This design was run with a modified .lib file in place of the original IHP SG13G2 PDK's. Gate delays, capacitances and power were changed (see the excerpt below), so these are not the results of the original IHP SG13G2. The PDK's .lef, .gds and wire RC files are unchanged.

**config.mk**
```make
export PLATFORM = ihp-sg13g2
export DESIGN_NAME = flit_link_tx
export DESIGN_NICKNAME = d
export VERILOG_FILES = /design/src/rtl/noc_flit_pkg.sv /design/src/rtl/credit_counter.sv /design/src/rtl/flit_link_tx.sv
export SDC_FILE = /design/constraint.sdc
export NUM_CORES = 1
export LEC_CHECK = 0
export ABC_CLOCK_PERIOD_IN_PS = 5470
export BUFFER_PORTS_ARGS = -buffer_cell sg13g2_buf_2
export CORE_AREA = 25 25 88 91
export DETAILED_ROUTE_END_ITERATION = 8
export DIE_AREA = 0 0 113 116
export GPL_TIMING_DRIVEN = 0
export LIB_FILES = /design/modified/sg13g2_stdcell_typ_1p20V_25C.lib
export MAX_ROUTING_LAYER = Metal4
export PLACE_DENSITY = 0.62
export SYNTH_ARGS = -nofsm -noshare
export SYNTH_HDL_FRONTEND = slang
export SYNTH_SLANG_ARGS = --single-unit
```
**constraint.sdc**
```tcl
create_clock -name clk -period 5.47 [get_ports clk]
set_clock_uncertainty 0.1 [all_clocks]
set_input_delay 0.547 -clock clk [delete_from_list [all_inputs] [get_ports clk]]
set_output_delay 0.547 -clock clk [all_outputs]
set_load 0.005 [all_outputs]
```
**src/rtl/noc_flit_pkg.sv**
```systemverilog
// Shared flit-link types: flit type encoding, framing FSM states and a constant clog2.
// Flit type occupies the top FLIT_TYPE_BITS of every flit.
package noc_flit_pkg;

  localparam int FLIT_TYPE_BITS = 2;

  typedef enum logic [FLIT_TYPE_BITS-1:0] {
    HEAD     = 2'b00,
    BODY     = 2'b01,
    TAIL     = 2'b10,
    HEADTAIL = 2'b11
  } flit_type_t;

  typedef enum logic {
    IDLE   = 1'b0,
    PACKET = 1'b1
  } link_state_t;

  function automatic int clog2(input int value);
    int r;
    int v;
    r = 0;
    v = value - 1;
    while (v > 0) begin
      r++;
      v = v >> 1;
    end
    return r;
  endfunction

endpackage

```
**src/rtl/credit_counter.sv**
```systemverilog
// Saturating credit counter: starts full, dec on forward, inc on returned credit.
// Latency 1 cycle (registered count); an inc while full with no dec is dropped and flagged.
module credit_counter
  import noc_flit_pkg::*;
#(
  parameter int BUFFER_SIZE = 8
) (
  input  logic                           clk,
  input  logic                           rst,
  input  logic                           dec_i,
  input  logic                           inc_i,
  output logic [clog2(BUFFER_SIZE+1)-1:0] count_o,
  output logic                           nonzero_o,
  output logic                           overflow_o
);

  localparam int CW = clog2(BUFFER_SIZE + 1);
  localparam logic [CW-1:0] MAX_CNT = CW'(BUFFER_SIZE);

  logic [CW-1:0] count_q;
  logic [CW-1:0] count_d;

  always_comb begin
    count_d    = count_q;
    overflow_o = 1'b0;
    case ({dec_i, inc_i})
      2'b10: count_d = count_q - CW'(1);
      2'b01: begin
        if (count_q == MAX_CNT) begin
          overflow_o = 1'b1;
        end else begin
          count_d = count_q + CW'(1);
        end
      end
      default: count_d = count_q;
    endcase
  end

  always_ff @(posedge clk or posedge rst) begin
    if (rst) begin
      count_q <= MAX_CNT;
    end else begin
      count_q <= count_d;
    end
  end

  assign count_o   = count_q;
  assign nonzero_o = (count_q != '0);

endmodule

```
**src/rtl/flit_link_tx.sv**
```systemverilog
// Credit-based link transmitter: checks head/body/tail framing, registers flits onto the link.
// Latency 1 cycle; ready_o falls only when credits run out, so upstream stalls on zero credit.
module flit_link_tx
  import noc_flit_pkg::*;
#(
  parameter int BUFFER_SIZE = 8,
  parameter int FLIT_SIZE   = 8
) (
  input  logic                            clk,
  input  logic                            rst,
  input  logic [FLIT_SIZE-1:0]            data_i,
  input  logic                            valid_i,
  output logic                            ready_o,
  output logic [FLIT_SIZE-1:0]            data_o,
  output logic                            write_o,
  input  logic                            credit_i,
  output logic [clog2(BUFFER_SIZE+1)-1:0] credits_o,
  output logic                            error_o
);

  link_state_t          state_q, state_d;
  logic [FLIT_SIZE-1:0] data_q, data_d;
  logic                 write_q, write_d;
  logic                 error_q, error_d;
  logic                 accept;
  logic                 fwd;
  logic                 frame_err;
  logic                 overflow;
  flit_type_t           flit_type;

  credit_counter #(
    .BUFFER_SIZE(BUFFER_SIZE)
  ) u_credit_counter (
    .clk       (clk),
    .rst       (rst),
    .dec_i     (fwd),
    .inc_i     (credit_i),
    .count_o   (credits_o),
    .nonzero_o (ready_o),
    .overflow_o(overflow)
  );

  assign accept    = valid_i & ready_o;
  assign flit_type = flit_type_t'(data_i[FLIT_SIZE-1 -: FLIT_TYPE_BITS]);

  // Out-of-order flits are consumed from upstream but never reach the link.
  always_comb begin
    state_d   = state_q;
    fwd       = 1'b0;
    frame_err = 1'b0;
    if (accept) begin
      case (state_q)
        IDLE: begin
          case (flit_type)
            HEAD: begin
              fwd     = 1'b1;
              state_d = PACKET;
            end
            HEADTAIL: fwd = 1'b1;
            default:  frame_err = 1'b1;
          endcase
        end
        PACKET: begin
          case (flit_type)
            BODY: fwd = 1'b1;
            TAIL: begin
              fwd     = 1'b1;
              state_d = IDLE;
            end
            default: frame_err = 1'b1;
          endcase
        end
        default: state_d = IDLE;
      endcase
    end
  end

  always_comb begin
    write_d = fwd;
    data_d  = fwd ? data_i : data_q;
    error_d = error_q | frame_err | overflow;
  end

  always_ff @(posedge clk or posedge rst) begin
    if (rst) begin
      state_q <= IDLE;
      data_q  <= '0;
      write_q <= 1'b0;
      error_q <= 1'b0;
    end else begin
      state_q <= state_d;
      data_q  <= data_d;
      write_q <= write_d;
      error_q <= error_d;
    end
  end

  assign data_o  = data_q;
  assign write_o = write_q;
  assign error_o = error_q;

endmodule

```
**ihp-sg13g2_excerpts/config.mk**
```make
# From ihp-sg13g2/config.mk (excerpt)
# The design's config.mk overrides what is set with ?=.
export DONT_USE_CELLS += \
sg13g2_lgcp_1 \
sg13g2_sighold \
sg13g2_slgcp_1 \
sg13g2_dfrbp_2
export CORE_MARGIN ?= 17.5
export PLACE_DENSITY ?= 0.65
export MIN_ROUTING_LAYER    ?= Metal2
export MAX_ROUTING_LAYER    ?= Metal5
```
**ihp-sg13g2_excerpts/tech.lef**
```lef
# From ihp-sg13g2/lef/sg13g2_tech.lef (excerpt)
LAYER Metal1
  TYPE ROUTING ;
  DIRECTION HORIZONTAL ;
  PITCH 0.42 ;
  WIDTH 0.16 ;
END Metal1
LAYER Metal2
  TYPE ROUTING ;
  DIRECTION VERTICAL ;
  PITCH 0.48 ;
  WIDTH 0.20 ;
END Metal2
LAYER Metal3
  TYPE ROUTING ;
  DIRECTION HORIZONTAL ;
  PITCH 0.42 ;
  WIDTH 0.20 ;
END Metal3
LAYER Metal4
  TYPE ROUTING ;
  DIRECTION VERTICAL ;
  PITCH 0.48 ;
  WIDTH 0.20 ;
END Metal4
LAYER Metal5
  TYPE ROUTING ;
  DIRECTION HORIZONTAL ;
  PITCH 0.42 ;
  WIDTH 0.20 ;
END Metal5
# From ihp-sg13g2/lef/sg13g2_stdcell.lef (excerpt)
SITE CoreSite
  CLASS CORE ;
  SIZE 0.48 BY 3.78 ;
END CoreSite
```
**ihp-sg13g2_excerpts/setRC.tcl**
```tcl
# From ihp-sg13g2/setRC.tcl (excerpt)
# kohm/um and pF/um, for estimates until the routed wires are extracted.
set_layer_rc -layer Metal2 -resistance 2.53519E-03 -capacitance 1.69121E-04
set_layer_rc -layer Metal3 -resistance 1.54329E-03 -capacitance 1.82832E-04
set_layer_rc -layer Metal4 -resistance 6.31424E-04 -capacitance 1.66454E-04
set_layer_rc -layer Metal5 -resistance 6.84051E-04 -capacitance 8.57431E-05
set_wire_rc -signal -resistance 2.07259E-03 -capacitance 1.73072E-04
set_wire_rc -clock -resistance 2.48603E-03 -capacitance 1.44812E-04
```
**ihp-sg13g2_excerpts/modified/cells.lib**
```liberty
/* Modified .lib (not the original IHP SG13G2 values) */
/* An excerpt, not the whole library; the values are the modified ones that the flow read. Cells:
   for some kinds of gate, the type with the most total area after synthesis of the first run. It
   also covers part of the worst setup path after synthesis of the first run. Some of that path's
   arcs have their delay table, with only the index points near the path's slews and loads. Of an
   arc's conditions, only those that set its delay on the path are kept. The other tables are
   samples, cut to their first index points. Other cells, attributes and tables are omitted. */
/* /design/modified/sg13g2_stdcell_typ_1p20V_25C.lib (modified) */
library (sg13g2_stdcell_typ_1p20V_25C) {
  delay_model : table_lookup;
  capacitive_load_unit (1,pf);
  leakage_power_unit : "1pW";
  time_unit : "1ns";
  voltage_unit : "1V";
  nom_voltage : 1.2;
  power_lut_template (POWER_7x7ds1) {
    variable_1 : input_transition_time;
    variable_2 : total_output_net_capacitance;
  }
  lu_table_template (TIMING_DELAY_7x7ds1) {
    variable_1 : input_net_transition;
    variable_2 : total_output_net_capacitance;
  }
  power_lut_template (passive_POWER_7x1ds1) {
    variable_1 : input_transition_time;
  }
  cell (sg13g2_a21oi_1) {
    area : 9.072;
    cell_leakage_power : 120.201;
    pin (Y) {
      direction : "output";
      function : "!((A1*A2)+B1)";
      max_capacitance : 0.3;
    }
    pin (A1) {
      direction : "input";
      capacitance : 0.0036167;
    }
    pin (A2) {
      direction : "input";
      capacitance : 0.00365939;
    }
    pin (B1) {
      direction : "input";
      capacitance : 0.00345395;
    }
  }
  cell (sg13g2_a22oi_1) {
    area : 10.8486;
    pin (Y) {
      direction : "output";
      function : "!((A1*A2)+(B1*B2))";
      max_capacitance : 0.3;
      timing () {
        related_pin : "B2";
        timing_sense : negative_unate;
        timing_type : combinational;
        when : "(A1 * !A2)";
        cell_rise (TIMING_DELAY_7x7ds1) {
          index_1 ("0.0186, 0.0966");
          index_2 ("0.001, 0.0234");
          values ( \
            "0.0713601, 0.264686", \
            "0.112009, 0.316313" \
          );
        }
      }
    }
    pin (A1) {
      direction : "input";
      capacitance : 0.00372433;
    }
    pin (A2) {
      direction : "input";
      capacitance : 0.00371483;
    }
    pin (B1) {
      direction : "input";
      capacitance : 0.00364544;
    }
    pin (B2) {
      direction : "input";
      capacitance : 0.00361847;
    }
  }
  cell (sg13g2_and3_1) {
    area : 12.7008;
    cell_leakage_power : 101.197;
    pin (X) {
      direction : "output";
      function : "(A*B*C)";
      max_capacitance : 0.3;
      timing () {
        related_pin : "A";
        timing_sense : positive_unate;
        timing_type : combinational;
        cell_rise (TIMING_DELAY_7x7ds1) {
          index_1 ("0.0186, 0.0966, 0.174");
          index_2 ("0.001, 0.0234, 0.039");
          values ( \
            "0.141144, 0.259848, 0.328869", \
            "0.191069, 0.310574, 0.380048", \
            "0.227413, 0.349328, 0.418837" \
          );
        }
      }
    }
    pin (A) {
      direction : "input";
      capacitance : 0.00375287;
    }
    pin (B) {
      direction : "input";
      capacitance : 0.00372133;
    }
    pin (C) {
      direction : "input";
      capacitance : 0.00373327;
    }
  }
  cell (sg13g2_buf_4) {
    area : 14.5152;
    cell_leakage_power : 263.136;
    pin (X) {
      direction : "output";
      function : "A";
      max_capacitance : 1.2;
      timing () {
        related_pin : "A";
        timing_sense : positive_unate;
        timing_type : combinational;
        cell_fall (TIMING_DELAY_7x7ds1) {
          index_1 ("0.0966, 0.174");
          index_2 ("0.001, 0.0936, 0.156");
          values ( \
            "0.113823, 0.188163, 0.228712", \
            "0.141958, 0.218676, 0.259189" \
          );
        }
      }
    }
    pin (A) {
      direction : "input";
      capacitance : 0.0044796;
    }
  }
  cell (sg13g2_dfrbpq_1) {
    area : 48.9888;
    cell_leakage_power : 587.093;
    pin (Q) {
      direction : "output";
      function : "IQ";
      max_capacitance : 0.3;
      timing () {
        related_pin : "CLK";
        timing_sense : non_unate;
        timing_type : rising_edge;
        cell_rise (TIMING_DELAY_7x7ds1) {
          index_1 ("0.0186, 0.0966, 0.174");
          index_2 ("0.001, 0.0234");
          values ( \
            "0.26573, 0.376645", \
            "0.329601, 0.441493", \
            "0.373238, 0.484925" \
          );
        }
      }
    }
    pin (CLK) {
      direction : "input";
      capacitance : 0.00329592;
      internal_power () {
        rise_power (passive_POWER_7x1ds1) {
          index_1 ("0.0186, 0.0966, 0.174");
          values ( \
            "0.0058548, 0.00565007, 0.00566406" \
          );
        }
      }
    }
    pin (D) {
      direction : "input";
      capacitance : 0.00168935;
    }
    pin (RESET_B) {
      direction : "input";
      capacitance : 0.00605313;
    }
    ff (IQ,IQN) {
      clear : "RESET_B'";
      clocked_on : "CLK";
      next_state : "D";
    }
  }
  cell (sg13g2_inv_1) {
    area : 5.4432;
    cell_leakage_power : 76.2339;
    pin (Y) {
      direction : "output";
      function : "!(A)";
      max_capacitance : 0.3;
      timing () {
        related_pin : "A";
        timing_sense : negative_unate;
        timing_type : combinational;
        cell_rise (TIMING_DELAY_7x7ds1) {
          index_1 ("0.0186, 0.0966");
          index_2 ("0.001, 0.0234");
          values ( \
            "0.0271454, 0.112064", \
            "0.0525801, 0.16814" \
          );
        }
      }
    }
    pin (A) {
      direction : "input";
      capacitance : 0.00444455;
    }
  }
  cell (sg13g2_mux2_1) {
    area : 18.144;
    cell_leakage_power : 184.754;
    pin (X) {
      direction : "output";
      function : "(!S*A0)+(S*A1)";
      max_capacitance : 0.3;
      timing () {
        related_pin : "A0";
        timing_sense : positive_unate;
        timing_type : combinational;
        cell_rise (TIMING_DELAY_7x7ds1) {
          index_1 ("0.0186, 0.0966");
          index_2 ("0.001, 0.0234, 0.039");
          values ( \
            "0.0839835, 0.159055, 0.206242", \
            "0.121735, 0.19716, 0.24445" \
          );
        }
      }
      internal_power () {
        related_pin : "S";
        rise_power (POWER_7x7ds1) {
          index_1 ("0.0186, 0.0966");
          index_2 ("0.001, 0.0234, 0.039");
          values ( \
            "0.00481069, 0.00501241, 0.00502698", \
            "0.00476228, 0.00495377, 0.00498472" \
          );
        }
      }
    }
    pin (A0) {
      direction : "input";
      capacitance : 0.00380935;
    }
    pin (A1) {
      direction : "input";
      capacitance : 0.00395192;
    }
    pin (S) {
      direction : "input";
      capacitance : 0.00691892;
    }
  }
  cell (sg13g2_nand2_1) {
    area : 7.2576;
    cell_leakage_power : 75.5584;
    pin (Y) {
      direction : "output";
      function : "!(A*B)";
      max_capacitance : 0.3;
      timing () {
        related_pin : "B";
        timing_sense : negative_unate;
        timing_type : combinational;
        cell_fall (TIMING_DELAY_7x7ds1) {
          index_1 ("0.174, 0.3294, 0.6408");
          index_2 ("0.001, 0.0234");
          values ( \
            "0.139066, 0.369155", \
            "0.173586, 0.465462", \
            "0.219443, 0.615315" \
          );
        }
      }
    }
    pin (A) {
      direction : "input";
      capacitance : 0.00346312;
    }
    pin (B) {
      direction : "input";
      capacitance : 0.00357374;
    }
  }
  cell (sg13g2_nor2_1) {
    area : 7.2576;
    cell_leakage_power : 57.2172;
    pin (Y) {
      direction : "output";
      function : "!(A+B)";
      max_capacitance : 0.3;
      timing () {
        related_pin : "A";
        timing_sense : negative_unate;
        timing_type : combinational;
        cell_rise (TIMING_DELAY_7x7ds1) {
          index_1 ("0.0186, 0.0966");
          index_2 ("0.001, 0.0234");
          values ( \
            "0.0583076, 0.240355", \
            "0.0911987, 0.283616" \
          );
        }
      }
    }
    pin (A) {
      direction : "input";
      capacitance : 0.00328393;
    }
    pin (B) {
      direction : "input";
      capacitance : 0.00315258;
    }
  }
  cell (sg13g2_o21ai_1) {
    area : 9.072;
    cell_leakage_power : 155.767;
    pin (Y) {
      direction : "output";
      function : "!((A1+A2)*B1)";
      max_capacitance : 0.3;
      timing () {
        related_pin : "A1";
        timing_sense : negative_unate;
        timing_type : combinational;
        cell_rise (TIMING_DELAY_7x7ds1) {
          index_1 ("0.0186, 0.0966, 0.174");
          index_2 ("0.001, 0.0234, 0.039");
          values ( \
            "0.0882308, 0.295188, 0.436899", \
            "0.12586, 0.337962, 0.480047", \
            "0.150327, 0.37457, 0.517175" \
          );
        }
      }
    }
    pin (A1) {
      direction : "input";
      capacitance : 0.00418072;
    }
    pin (A2) {
      direction : "input";
      capacitance : 0.00414234;
    }
    pin (B1) {
      direction : "input";
      capacitance : 0.00397994;
    }
  }
  cell (sg13g2_or3_1) {
    area : 12.7008;
    cell_leakage_power : 128.019;
    pin (X) {
      direction : "output";
      function : "(A+B+C)";
      max_capacitance : 0.3;
      timing () {
        related_pin : "A";
        timing_sense : positive_unate;
        timing_type : combinational;
        cell_rise (TIMING_DELAY_7x7ds1) {
          index_1 ("0.0186, 0.0966");
          index_2 ("0.001, 0.0234");
          values ( \
            "0.0813411, 0.166568", \
            "0.132857, 0.218581" \
          );
        }
      }
    }
    pin (A) {
      direction : "input";
      capacitance : 0.00306119;
    }
    pin (B) {
      direction : "input";
      capacitance : 0.0029826;
    }
    pin (C) {
      direction : "input";
      capacitance : 0.00283563;
    }
  }
  cell (sg13g2_xnor2_1) {
    area : 14.5152;
    cell_leakage_power : 188.924;
    pin (Y) {
      direction : "output";
      function : "!(A^B)";
      max_capacitance : 0.3;
      timing () {
        related_pin : "B";
        timing_sense : positive_unate;
        timing_type : combinational;
        when : "A";
        cell_rise (TIMING_DELAY_7x7ds1) {
          index_1 ("0.0186, 0.0966, 0.174");
          index_2 ("0.001, 0.0234, 0.039");
          values ( \
            "0.101427, 0.200995, 0.264779", \
            "0.149493, 0.251306, 0.315683", \
            "0.181302, 0.284447, 0.349132" \
          );
        }
      }
      timing () {
        related_pin : "B";
        timing_sense : non_unate;
        timing_type : combinational;
        cell_rise (TIMING_DELAY_7x7ds1) {
          index_1 ("0.0186, 0.0966, 0.174, 0.3294");
          index_2 ("0.001, 0.0234");
          values ( \
            "0.0702386, 0.268513", \
            "0.112404, 0.322172", \
            "0.138849, 0.373241", \
            "0.17464, 0.462642" \
          );
        }
      }
      internal_power () {
        related_pin : "B";
        rise_power (POWER_7x7ds1) {
          index_1 ("0.0186, 0.0966, 0.174");
          index_2 ("0.001, 0.0234");
          values ( \
            "0.00723874, 0.00720866", \
            "0.0069319, 0.00707536", \
            "0.00693698, 0.00708804" \
          );
        }
      }
    }
    pin (A) {
      direction : "input";
      capacitance : 0.00680237;
    }
    pin (B) {
      direction : "input";
      capacitance : 0.00615686;
    }
  }
  cell (sg13g2_xor2_1) {
    area : 14.5152;
    pin (X) {
      direction : "output";
      function : "(A^B)";
      max_capacitance : 0.3;
      timing () {
        related_pin : "B";
        timing_sense : positive_unate;
        timing_type : combinational;
        when : "!A";
        cell_rise (TIMING_DELAY_7x7ds1) {
          index_1 ("0.174, 0.3294");
          index_2 ("0.001, 0.0234, 0.039");
          values ( \
            "0.189927, 0.384724, 0.518246", \
            "0.236767, 0.432042, 0.565883" \
          );
        }
      }
    }
    pin (A) {
      direction : "input";
      capacitance : 0.00695178;
    }
    pin (B) {
      direction : "input";
      capacitance : 0.00621409;
    }
  }
}
```
(results with the modified .lib)
# Word level (Yosys, flattened, before mapping)

Index checks and enable logic that the tools add are counted.

Add/sub/neg operators: 2
Eq/ne operators: 7
Muxes and demuxes: 15
Bitwise gates (word level): 4
Reduce and logical (&&, ||, !) cells: 6

Operators by type and width:

| operator                                         | count |
|---|---|
| 2-to-1 mux 1 bit                                 | 10 |
| case mux 4 bit (2 select lines)                  | 1 |
| == test 2 bit, second input constant             | 3 |
| case mux 1 bit (2 select lines)                  | 3 |
| adder 4 x 1 -> 4 bit, second input constant      | 1 |
| == test 2 x 1 -> 1 bit, second input constant    | 2 |
| == test 4 bit, second input constant             | 1 |
| 2-to-1 mux 4 bit                                 | 1 |
| nonzero test 4 bit                               | 1 |
| OR reduction 2 bit                               | 2 |
| subtractor 4 x 1 -> 4 bit, second input constant | 1 |
| logical NOT 2 bit                                | 1 |
| != test 2 bit, second input constant             | 1 |
| OR 1 bit                                         | 2 |
| AND reduction 2 bit                              | 1 |
| nonzero test 2 bit                               | 1 |
| AND 1 bit                                        | 1 |
| inverter 1 bit                                   | 1 |

Register bits: 15
Bits of input ports: 12
Output and inout bits: 15
Word-level logic and storage cells: 39

# Longest topological paths before layout

Gate-level depths: netlist of the first run.

Depth in word-level cells: 8
Gate-level depth with buffers: 7

# Cells and area by module

From an unflattened synthesis of the first run, not the netlist that was laid out.

Cells, all modules: 61
Area, all modules: 1251.9 µm²

By module, submodules not included:

| module         | times used | cells each | area each (µm²) |
|---|---|---|---|
| flit_link_tx   | 1          | 34         | 823.7 |
| credit_counter | 1          | 27         | 428.2 |

# Worst setup path after synthesis of the first run

OpenSTA, ideal clock, no wires.

Path type: input to register
Start: input data_i[7]
End: register u_credit_counter.count_q[2] (netlist: u_credit_counter.count_o[2])
Library setup time: 0.239 ns
Arrival: 1.754 ns
Required time: 5.131 ns
Slack: 3.377 ns
Stages: 6
Path through: xnor2_1 -> xor2_1 -> nand2_1 -> buf_4 -> a22oi_1 -> xnor2_1

Longest elaborated chain between the ends: 8
Elaborated cells on any way between the ends: 16

RTL lines:

| what                                                                 | RTL line                               | text |
|---|---|---|
| start, declared                                                      | flit_link_tx.sv:11                     | `input logic [FLIT_SIZE-1:0] data_i,` |
| == test 2 bit (tied with other cells)                                | flit_link_tx.sv:64                     | `case (flit_type)` |
| OR reduction 2 bit (no source line)                                  | -                                      |  |
| 2-to-1 mux 1 bit, on equally long branches                           | flit_link_tx.sv:64, flit_link_tx.sv:54 |  |
| case mux 1 bit (2 select lines) *                                    | flit_link_tx.sv:52                     | `case (state_q)` |
| 2-to-1 mux 1 bit *                                                   | flit_link_tx.sv:51                     | `if (accept) begin` |
| == test 2 x 1 -> 1 bit or == test 2 bit (tied branches)              | credit_counter.sv:26                   | `case ({dec_i, inc_i})` |
| != test 2 bit (no source line) or nonzero test 2 bit (tied branches) | -                                      |  |
| AND reduction 2 bit (no source line)                                 | -                                      |  |
| end signal, assigned                                                 | credit_counter.sv:43                   | `count_q <= count_d;` |
| end, declared                                                        | credit_counter.sv:20                   | `logic [CW-1:0] count_q;` |

Every way passes the cells marked *; elsewhere a longest branch is shown, timed or not.
A chain may end at the register's enable or synchronous reset.

# Final worst setup path of the first run

Start: register u_credit_counter.count_q[0] (netlist: u_credit_counter.count_o[0])
End: register u_credit_counter.count_q[0] (netlist: u_credit_counter.count_o[0])

Longest elaborated chain between the ends: 6
Elaborated cells on any way between the ends: 13

RTL lines:

| what                                                                 | RTL line             | text |
|---|---|---|
| nonzero test 4 bit                                                   | credit_counter.sv:48 | `assign nonzero_o = (count_q != '0);` |
| AND 1 bit                                                            | flit_link_tx.sv:43   | `assign accept = valid_i & ready_o;` |
| 2-to-1 mux 1 bit                                                     | flit_link_tx.sv:51   |  |
| == test 2 x 1 -> 1 bit or == test 2 bit (tied branches)              | credit_counter.sv:26 |  |
| != test 2 bit (no source line) or nonzero test 2 bit (tied branches) | -                    |  |
| AND reduction 2 bit (no source line)                                 | -                    |  |

Several ways; a longest one is shown, not always the timed one. The select of a mux whose other input is x is not followed.

# The excerpt's cells in the synthesized netlist of the first run

Instances and area:

| cell type                    | count | area of all instances (µm²) |
|---|---|---|
| dfrbpq_1                     | 15    | 734.8 |
| mux2_1                       | 7     | 127.0 |
| xnor2_1                      | 5     | 72.6 |
| a21oi_1                      | 7     | 63.5 |
| nand2_1                      | 7     | 50.8 |
| o21ai_1                      | 3     | 27.2 |
| inv_1                        | 4     | 21.8 |
| nor2_1                       | 3     | 21.8 |
| a22oi_1                      | 2     | 21.7 |
| buf_4                        | 1     | 14.5 |
| xor2_1                       | 1     | 14.5 |
| and3_1                       | 1     | 12.7 |
| or3_1                        | 1     | 12.7 |
| types not in the excerpt (6) | 6     | 67.1 |
| total                        | 63    | 1262.7 |

# Cell delays on the worst setup path before layout of the first run

OpenSTA, ideal clock, no wires.

Path type: input to register
Arrival at the input port: 0.5470 ns

Arc by arc:

| cell type | timing arc | edge in and out | slew at the input (ns) | output load (pF) | arc delay (ns) | arrival at the output (ns) |
|---|---|---|---|---|---|---|
| xnor2_1   | B to Y     | fall to rise    | 0.0000                 | 0.0106           | 0.1440         | 0.6910 |
| xor2_1    | B to X     | rise to rise    | 0.1797                 | 0.0193           | 0.3511         | 1.0422 |
| nand2_1   | B to Y     | rise to fall    | 0.2778                 | 0.0043           | 0.2020         | 1.2441 |
| buf_4     | A to X     | fall to fall    | 0.1433                 | 0.0721           | 0.1890         | 1.4331 |
| a22oi_1   | B2 to Y    | fall to rise    | 0.0805                 | 0.0062           | 0.1504         | 1.5835 |
| xnor2_1   | B to Y     | rise to rise    | 0.1391                 | 0.0017           | 0.1700         | 1.7535 |

Arrival: 1.7535 ns
Required time: 5.1306 ns
Slack: 3.3771 ns

(results with the modified .lib)
==> results.sh, run 1 <==
export IMPL_cp_slowest_cell="dfrbpq_1"
export IMPL_tns_ns=0
export IMPL_synth_area_um2=1260
export IMPL_final_area_um2=1570
export IMPL_postCtsSetupBuffers=0
export IMPL_numClockSinks=15
export IMPL_finalWirelength_mm=2.51
export IMPL_antenna_found_initial=0
export IMPL_via_per_inst=5.51
export IMPL_start_kind="flop"
export IMPL_place_area_um2=1520
export IMPL_min_delay_start="data_o[2]"
export IMPL_gp_congestion=0.672
export IMPL_critical_path_class="flop to flop"
export IMPL_fp_dieW_um=113
export IMPL_final_hold_viol_count=0
export IMPL_numPortBuffers=26
export IMPL_worst_ep_required_time_ns=5.34
export IMPL_antenna_left=0
export IMPL_tightest_slew_ns=0.356
export IMPL_synthesis_nets=75
export IMPL_nets=111
export IMPL_synthCells=63
export IMPL_core_um2=4010
export IMPL_fp_dieH_um=116
export IMPL_fmax_mhz=392
export IMPL_worstHoldPathCells=1
export IMPL_finalMaxSlewViolations=0
export IMPL_dieArea_um2=13100
export IMPL_rsz0062_at_grt="false"
export IMPL_grt_max_degree=9
export IMPL_status="finished clean"
export IMPL_areaGrowthSynthToFinish_pct=24.7
export IMPL_fin_hold_ws_ns=0.408
export IMPL_fillers=255
export IMPL_grtUsageTotal_pct=3.94
export IMPL_drv_cap=0
export IMPL_crit_path_end_kind="flop"
export IMPL_r2r_end="u_credit_counter.count_o[0]"
export IMPL_synth_seq_area_share_pct=58.2
export IMPL_clock_path_buffers=2
export IMPL_htreeDepth=2
export IMPL_drive_gt1_share_pct=36.7
export IMPL_wl_metal2_mm=1.18
export IMPL_grt_pass1_vias=574
export IMPL_root_buffer="buf_2"
export IMPL_start_util_pct=31.5
export IMPL_ys_warn_count=1
export IMPL_worstPathArrival_ns=2.42
export IMPL_wl_metal4_um=18
export IMPL_drc=0
export IMPL_leakage_uw=0.143
export IMPL_detail_route_wl_per_cell_um=25.6
export IMPL_cts_hold_buf=0
export IMPL_synth_cell_type_count=19
export IMPL_r2r_slack_ns=2.92
export IMPL_grt_pass1_wl_mm=3.77
export IMPL_synth_area_per_cell_um2=20.0
export IMPL_first_pass_iters=4
export IMPL_ios=27
export IMPL_hold_end="data_o[2]"
export IMPL_antenna_cells=0
export IMPL_r2r_cells=7
export IMPL_cts_clk_slew_worst_paths_ns=0.06
export IMPL_ys_ff_latch=15
export IMPL_regToRegStartpoint="u_credit_counter.count_o[0]"
export IMPL_wl_metal3_mm=1.31
export IMPL_n_tap_cell=0
export IMPL_post_cts_resized=0
export IMPL_clkLatencyLatePin_ns=0.22
export IMPL_fin_crit_sh_pct=46.6
export IMPL_rows=17
export IMPL_min_path_type="flop to flop"
export IMPL_finalSetupViolCount=0
export IMPL_route_vias_total=540
export IMPL_cellPowerDensity_nw_per_um2=172
export IMPL_vdd_drop_max_mv=0.272
export IMPL_relSlewSlack_pct=85.8
export IMPL_cts_tree="built"
export IMPL_numCtsBuffers=5
export IMPL_finalCriticalPeriod_ns=2.55
export IMPL_cpPeakStageDelay_ns=0.46
export IMPL_dp_hpwl_mm=1.97
export IMPL_crit_chain="nor3_2 -> a21oi_1 -> nand2_1 -> buf_4 -> buf_1 -> nand3_1 -> a22oi_1"
export IMPL_grt_overflow=0
export IMPL_crit_fanout=8
export IMPL_synth_top_area_share_pct=58.2
export IMPL_drv_fanout=0
export IMPL_netlist_top_cells_area="dfrbpq_1 58%, mux2_1 10%, xnor2_1 5.7%"
export IMPL_synth_top_cell_by_area="dfrbpq_1"
export IMPL_drt_iter0_drc=36
export IMPL_final_util_pct=39.3
[cell usage after synthesis (all sizes together)]
| library cell | instances |
|---|---|
| nand2b | 1 |
| xnor2 | 5 |
| nand3 | 1 |
| buf | 1 |
| or3 | 1 |
| nor2 | 3 |
| xor2 | 1 |
| a21oi | 7 |
| inv | 5 |
| and3 | 2 |
| nand2 | 7 |
| o21ai | 3 |
| a22oi | 2 |
| nor3 | 2 |
| dfrbpq | 15 |
| mux2 | 7 |
[flip-flops by register name, indices dropped and copies added (netlist names)]
register,count
state_q,1
u_credit_counter.count_o,4
data_o,8
write_o,1
error_o,1
[logic make-up (layout without fill, tap and decap cells)]
| group | Yosys count | after routing | synth area share [%] |
|---|---|---|---|
| and+or+nand+nor | 17 | 17 | 12.2 |
| DFF | 15 | 15 | 58.2 |
| AOI/OAI and AO/OA | 12 | 12 | 8.90 |
| muxes | 7 | 7 | 10.1 |
| xor gates and xnor gates | 6 | 6 | 6.90 |
| buffers and inverters | 6 | 41 | 3.74 |
[report_power, final]
| part | switching (uW) | internal (uW) | total [uW] |
|---|---|---|---|
| Combinational | 46.1 | 40.9 | 87.1 |
| Clock | 27.9 | 15.1 | 43.1 |
| Sequential | 29.5 | 111 | 141 |
[per-layer routing]
layer	up-vias	GRT usage, %	share of wire (%)
Metal5	-	-	0
Metal2	239	6.22	47
Metal3	7	5.26	52
Metal4	0	0	0.72
Metal1	294	-	-
[final cells by class]
type / count / area (um2) / share of cell area (%)
Sequential cell: 15 / 735 / 46.7
Buffer: 1 / 14.5 / 0.922
Inverter: 5 / 32.7 / 2.07
Clock buffer: 6 / 54.4 / 3.46
Timing Repair Buffer: 29 / 258 / 16.4
Multi-Input combinational cell: 42 / 481 / 30.5
[cell usage in the layout (no fill, tap or decap)]
cell type  instances
a21oi_1            7
a22oi_1            2
and3_1             1
and3_2             1
buf_1              3
buf_2             32
buf_4              1
dfrbpq_1          15
inv_1              4
inv_4              1
mux2_1             7
nand2_1            7
nand2b_1           1
nand3_1            1
nor2_1             3
nor3_1             1
nor3_2             1
o21ai_1            3
or3_1              1
xnor2_1            5
xor2_1             1
[worst max-delay path, delay by kind of cell, from the launching register on]
family	cells	cell delay, ns
and+or+nand+nor	3	0.73
AOI/OAI and AO/OA	2	0.54
DFF	1	0.46
buffers and inverters	2	0.48
[worst max path at each step]
stage                                start                     endpoint  slack (ns)  depth (start not counted)
6_report       u_credit_counter.count_o[0]  u_credit_counter.count_o[0]        2.92                          7
5_1_grt        u_credit_counter.count_o[0]  u_credit_counter.count_o[0]        2.75                          7
4_1_cts        u_credit_counter.count_o[0]  u_credit_counter.count_o[0]        2.91                          7
3_5_place_dp                     data_i[7]  u_credit_counter.count_o[2]        2.80                          8
3_3_place_gp                     data_i[7]  u_credit_counter.count_o[2]        3.10                          7
2_1_floorplan                    data_i[7]  u_credit_counter.count_o[2]        3.38                          6
[stage by stage]
step	worst slack, ns	power [uW]	instances
final	2.92	271	98
after global routing	2.75	295	98
after CTS	2.91	277	98
after detailed placement	2.80	233	92
after global placement	3.10	230	89
after floorplan	3.38	184	63
Note: power is estimated with default switching activity, not from simulation.
==> run 2: changes to the inputs <==
--- a/config.mk
+++ b/config.mk
@@ -5,7 +5,8 @@
 export SDC_FILE = /design/constraint.sdc
 export NUM_CORES = 1
 export LEC_CHECK = 0
-export ABC_CLOCK_PERIOD_IN_PS = 5470
+export ABC_AREA = 1
+export ABC_CLOCK_PERIOD_IN_PS = 2600
 export BUFFER_PORTS_ARGS = -buffer_cell sg13g2_buf_2
 export CORE_AREA = 25 25 88 91
 export DETAILED_ROUTE_END_ITERATION = 8
@@ -13,7 +14,7 @@
 export GPL_TIMING_DRIVEN = 0
 export LIB_FILES = /design/modified/sg13g2_stdcell_typ_1p20V_25C.lib
 export MAX_ROUTING_LAYER = Metal4
-export PLACE_DENSITY = 0.62
+export PLACE_DENSITY = 0.65
 export SYNTH_ARGS = -nofsm -noshare
 export SYNTH_HDL_FRONTEND = slang
 export SYNTH_SLANG_ARGS = --single-unit
==> constraint.sdc (replaced) <==
create_clock -name clk -period 2.6 [get_ports clk]
set_clock_uncertainty 0.1 [all_clocks]
set_input_delay 0.26 -clock clk [delete_from_list [all_inputs] [get_ports clk]]
set_output_delay 0.26 -clock clk [all_outputs]
set_load 0.005 [all_outputs]
(results with the modified .lib)
==> results.sh, run 2 <==
export IMPL_status="finished clean"
export IMPL_ys_warn_count=1
export IMPL_drv_fanout=0
export IMPL_netlist_top_cells_area="dfrbpq_1 53%, mux2_1 12%, xnor2_1 5.3%"
export IMPL_cts_clk_slew_worst_paths_ns=0.06
export IMPL_final_cell_mix="33 x buf_2, 14 x dfrbpq_1, 9 x mux2_1"
export IMPL_start_util_pct=34.4
export IMPL_wl_metal4_um=32
export IMPL_clkLatencyLatePin_ns=0.22
export IMPL_drv_cap=0
export IMPL_combPwrFrac_pct=40.3
export IMPL_synth_area_per_cell_um2=18.4
export IMPL_synthCells=75
export IMPL_finalMaxSlewViolations=0
export IMPL_synth_seq_area_share_pct=53.2
export IMPL_rows=17
export IMPL_nets=129
export IMPL_final_common_cell="buf_2"
export IMPL_route_vias_total=607
export IMPL_start_kind="flop"
export IMPL_dieArea_um2=13100
export IMPL_detail_route_wl_per_cell_um=22.6
export IMPL_numClockSinks=15
export IMPL_antenna_cells=0
export IMPL_p_int_uw=367
export IMPL_fp_dieH_um=116
export IMPL_seqPwrFrac_pct=45.4
export IMPL_swShare_pct=39.3
export IMPL_synth_area_um2=1380
export IMPL_drc=0
export IMPL_grtUsageTotal_pct=4.29
export IMPL_grt_max_degree=9
export IMPL_dp_worst_setup_slack_ns=-0.0430
export IMPL_fin_hold_ws_ns=0.177
export IMPL_vdd_drop_max_mv=2.98
export IMPL_synthTopCellsByCount="15 x dfrbpq_1, 9 x mux2_1, 8 x inv_1, 8 x nor2_1"
export IMPL_synth_cell_type_count=19
export IMPL_synth_top_cell_by_area="dfrbpq_1"
export IMPL_grt_overflow=0
export IMPL_min_path_type="primary input to flop"
export IMPL_setup_ws_ns=0.187
export IMPL_finalPower_uw=605
export IMPL_cellPowerDensity_nw_per_um2=346
export IMPL_place_area_um2=1640
export IMPL_crit_fanout=8
export IMPL_grt_pass1_wl_mm=4.33
export IMPL_ys_flop_type="dfrbpq_1"
export IMPL_worstPathArrival_ns=2.34
export IMPL_grt_pass1_vias=715
export IMPL_final_hold_viol_count=0
export IMPL_fmax_mhz=414
export IMPL_power_frac_clock_pct=14.4
export IMPL_relSlewSlack_pct=88.7
export IMPL_crit_path_end_kind="flop"
export IMPL_cts_hold_buf=0
export IMPL_first_pass_iters=4
export IMPL_finalWirelength_mm=2.62
export IMPL_ys_ff_latch=15
export IMPL_yosys_cell_count_top_type="dfrbpq_1"
export IMPL_via_per_inst=5.23
export IMPL_final_area_um2=1750
export IMPL_areaGrowthSynthToFinish_pct=26.5
export IMPL_drt_iter0_drc=39
export IMPL_synthesis_nets=87
export IMPL_largest_reg_flops=8
export IMPL_dp_hpwl_mm=2.16
export IMPL_fin_crit_sh_pct=92.8
export IMPL_finalCriticalPeriod_ns=2.41
export IMPL_n_tap_cell=0
export IMPL_wl_metal2_mm=1.24
export IMPL_cts_tree="built"
export IMPL_numPortBuffers=26
export IMPL_clock_path_buffers=2
export IMPL_root_buffer="buf_2"
export IMPL_ios=27
export IMPL_p_switching_uw=238
export IMPL_leakage_uw=0.133
export IMPL_finalSetupViolCount=0
export IMPL_numCtsBuffers=5
export IMPL_drive_gt1_share_pct=42.2
export IMPL_worstHoldPathCells=2
export IMPL_r2r_cells=10
export IMPL_gp_congestion=0.648
export IMPL_fp_dieW_um=113
export IMPL_antenna_found_initial=0
export IMPL_wl_metal3_mm=1.35
export IMPL_tightest_slew_ns=0.284
export IMPL_maxUsedRoutingLayer="Metal4"
export IMPL_core_um2=4010
export IMPL_antenna_left=0
export IMPL_synth_top_area_share_pct=53.2
export IMPL_worst_ep_required_time_ns=2.53
export IMPL_htreeDepth=2
export IMPL_critical_path_class="flop to flop"
-- run 2: per-stage QoR --
stage               instances  utilization (%)  TNS [ns]
floorplan                  75                -         0
global placement          101             40.3         0
detailed placement        104             40.9    -0.107
CTS                       111             42.4         0
global route              116             43.6   -0.0136
finish                    116             43.6         0
-- run 2: area by class of cell --
type / count / area, um2
inverters: 10 / 58.1
plain buffers: 1 / 14.5
multi-input cells: 49 / 573
flip-flops and latches: 15 / 737
fillers: 251 / 2260
repair buffers: 35 / 310
clock buffers: 6 / 54.4
-- run 2: critical path, cell delays in order, from the launching register on --
cell and delay [ns]:
dfrbpq_1 0.39, inv_1 0.10, nand2_2 0.17, o21ai_1 0.24
nor2_2 0.16, buf_4 0.14, buf_2 0.17, xnor2_1 0.20
nor2_2 0.22, buf_1 0.15, mux2_1 0.18
-- run 2: path summary, 6_finish.rpt --
| check | startpoint | to | slack (ns) |
|---|---|---|---|
| min in group asynchronous | rst | u_credit_counter.count_o[1] | 0.57 |
| max in group asynchronous | rst | data_o[6] | 1.74 |
| setup / recovery | u_credit_counter.count_o[1] | u_credit_counter.count_o[3] | 0.19 |
| hold reg to reg | data_o[1] | data_o[1] | 0.41 |
| hold / removal | data_i[1] | data_o[1] | 0.18 |
| setup reg to reg | u_credit_counter.count_o[1] | u_credit_counter.count_o[3] | 0.19 |
-- run 2: routing by layer --
layer	up-vias	global-route usage, %
Metal5	-	-
Metal4	0	0
Metal3	7	5.71
Metal2	265	6.79
Metal1	335	-
-- run 2: what timing repair did --
item                       CTS  global route
gates resized for setup      0             2
pin swaps                    2             3
setup buffers                1             5
setup endpoints to repair    4             4
-- run 2: power groups by stage --
stage	combinational, uW	clock, uW	sequential [uW]
floorplan	141	0	270
global placement	229	0	273
detailed placement	240	0	274
CTS	240	88.5	274
global route	280	98.9	284
finish	243	86.9	274
-- run 2: cell families (layout without fill, tap and decap cells) --
logic type / Yosys count / in the layout / share of synthesized area [%]
buffers and inverters: 11 / 52 / 5.26
AND/OR/NAND/NOR: 27 / 27 / 18.8
XOR/XNOR: 6 / 6 / 6.31
multiplexers: 9 / 9 / 11.8
AO/OA/AOI/OAI: 7 / 7 / 4.60
flip-flops: 15 / 15 / 53.2
==> run 3: changes to the inputs <==
--- a/config.mk
+++ b/config.mk
@@ -6,9 +6,10 @@
 export NUM_CORES = 1
 export LEC_CHECK = 0
 export ABC_AREA = 1
-export ABC_CLOCK_PERIOD_IN_PS = 2600
+export ABC_CLOCK_PERIOD_IN_PS = 3000
 export BUFFER_PORTS_ARGS = -buffer_cell sg13g2_buf_2
 export CORE_AREA = 25 25 88 91
+export CTS_BUF_LIST = sg13g2_buf_2 sg13g2_buf_4 sg13g2_buf_8
 export DETAILED_ROUTE_END_ITERATION = 8
 export DIE_AREA = 0 0 113 116
 export GPL_TIMING_DRIVEN = 0
==> constraint.sdc (replaced) <==
create_clock -name clk -period 3 [get_ports clk]
set_clock_uncertainty 0.1 [all_clocks]
set_input_delay 0.3 -clock clk [delete_from_list [all_inputs] [get_ports clk]]
set_output_delay 0.3 -clock clk [all_outputs]
set_load 0.005 [all_outputs]
(results with the modified .lib)
==> results.sh, run 3 (synthesis gave the netlist of run 2 again) <==
export IMPL_status="finished clean"
export IMPL_fin_crit_sh_pct=87.8
export IMPL_final_hold_viol_count=0
export IMPL_clock_path_buffers=2
export IMPL_grt_max_degree=9
export IMPL_crit_path_end_kind="flop"
export IMPL_final_cell_mix="32 x buf_2, 15 x dfrbpq_1, 9 x mux2_1"
export IMPL_min_path_type="primary input to flop"
export IMPL_dieArea_um2=13100
export IMPL_final_common_cell="buf_2"
export IMPL_crit_top_cell="nor2_2"
export IMPL_dp_cells=104
export IMPL_cts_clk_slew_worst_paths_ns=0.06
export IMPL_antenna_cells=0
export IMPL_r2r_cells=10
export IMPL_rows=17
export IMPL_n_tap_cell=0
export IMPL_gp_congestion=0.648
export IMPL_grtUsageTotal_pct=4.25
export IMPL_final_area_um2=1690
export IMPL_finalCriticalPeriod_ns=2.63
export IMPL_worstPathArrival_ns=2.52
export IMPL_crit_buf_inv=2
export IMPL_drv_fanout=0
export IMPL_antenna_found_initial=0
export IMPL_final_cell_count_no_fill=110
export IMPL_tns_ns=0
export IMPL_place_area_um2=1640
export IMPL_grt_pass1_wl_mm=4.30
export IMPL_drv_cap=0
export IMPL_root_buffer="buf_2"
export IMPL_wl_metal3_mm=1.34
export IMPL_wl_metal2_mm=1.25
export IMPL_numClockSinks=15
export IMPL_antenna_left=0
export IMPL_worst_ep_required_time_ns=2.88
export IMPL_fp_dieH_um=116
export IMPL_grt_pass1_vias=707
export IMPL_finalPower_uw=513
export IMPL_dp_hpwl_mm=2.16
export IMPL_cp_num_cells=10
export IMPL_largest_reg_flops=8
export IMPL_route_vias_total=584
export IMPL_drc=0
export IMPL_fp_dieW_um=113
export IMPL_critical_path_class="flop to flop"
export IMPL_htreeDepth=2
export IMPL_worstHoldPathCells=2
export IMPL_finalWirelength_mm=2.59
export IMPL_nets=123
export IMPL_cts_tree="built"
export IMPL_rsz0062_at_grt="false"
export IMPL_numCtsBuffers=5
export IMPL_wl_metal4_um=10
export IMPL_cellPowerDensity_nw_per_um2=303
export IMPL_crit_chain="nor2_2 -> nand2_2 -> o21ai_1 -> nor2_2 -> buf_4 -> buf_1 -> xnor2_1 -> nor2_2 -> nor2_1 -> a21oi_1"
export IMPL_setup_ws_ns=0.366
export IMPL_tightest_slew_ns=0.296
export IMPL_finalMaxSlewViolations=0
export IMPL_drive_gt1_share_pct=41.8
export IMPL_start_util_pct=34.4
export IMPL_finalSetupViolCount=0
export IMPL_fmax_mhz=380
export IMPL_leakage_uw=0.135
export IMPL_detail_route_wl_per_cell_um=23.6
export IMPL_first_pass_iters=4
export IMPL_clkLatencyLatePin_ns=0.22
export IMPL_drt_iter0_drc=17
export IMPL_cpPeakStageDelay_ns=0.41
export IMPL_numPortBuffers=26
export IMPL_areaGrowthSynthToFinish_pct=22.6
export IMPL_grt_overflow=0
export IMPL_dp_worst_setup_slack_ns=0.357
export IMPL_vdd_drop_max_mv=3.00
export IMPL_relSlewSlack_pct=88.2
export IMPL_start_kind="flop"
export IMPL_post_cts_resized=0
export IMPL_postCtsSetupBuffers=0
export IMPL_crit_fanout=8
export IMPL_cp_slowest_cell="dfrbpq_1"
export IMPL_r2r_slack_ns=0.37
export IMPL_cts_hold_buf=0
export IMPL_critPathTopFamily="simple AND/OR/NAND/NOR gates"
export IMPL_via_per_inst=5.31
export IMPL_core_um2=4010
export IMPL_ios=27
run 3: worst paths after layout:
path,end,startpoint
worst max-delay path,u_credit_counter.count_o[2],u_credit_counter.count_o[2]
worst min-delay path,data_o[0],data_i[0]
max in group asynchronous,data_o[6],rst
min in group asynchronous,u_credit_counter.count_o[1],rst
worst min register to register,data_o[1],data_o[1]
worst max register to register,u_credit_counter.count_o[2],u_credit_counter.count_o[2]
run 3: metrics by stage:
| step | hold slack, ns | utilization, % |
|---|---|---|
| CTS | 0.209 | 42.2 |
| finish | 0.217 | 42.2 |
| floorplan | 0.325 | - |
| global placement | 0.379 | 40.3 |
| global route | 0.185 | 42.2 |
| detailed placement | 0.384 | 40.9 |
run 3: area by class of cell:
type | count | area [um2]
fillers | 255 | 2320
flip-flops and latches | 15 | 735
multi-input cells | 49 | 573
repair buffers | 29 | 258
inverters | 10 | 58.1
clock buffers | 6 | 54.4
plain buffers | 1 | 14.5
run 3: routing by layer:
metal   GRT usage, %  part of all wire, %  vias up
Metal3          5.66                   52        4
Metal5             -                    0        -
Metal1             -                    -      323
Metal2          6.75                   48      257
Metal4             0                 0.39        0
run 3: worst register-to-register path, stage by stage, from the launching register on:
cell and delay, ns:
dfrbpq_1 0.41, nor2_2 0.13, nand2_2 0.18, o21ai_1 0.29
nor2_2 0.18, buf_4 0.15, buf_1 0.23, xnor2_1 0.24
nor2_2 0.26, nor2_1 0.11, a21oi_1 0.12
run 3: power by group:
part           internal [uW]  switching, uW  total (uW)
sequential               198           39.2         237
clock                   27.4           48.2        75.7
combinational           84.7            116         200
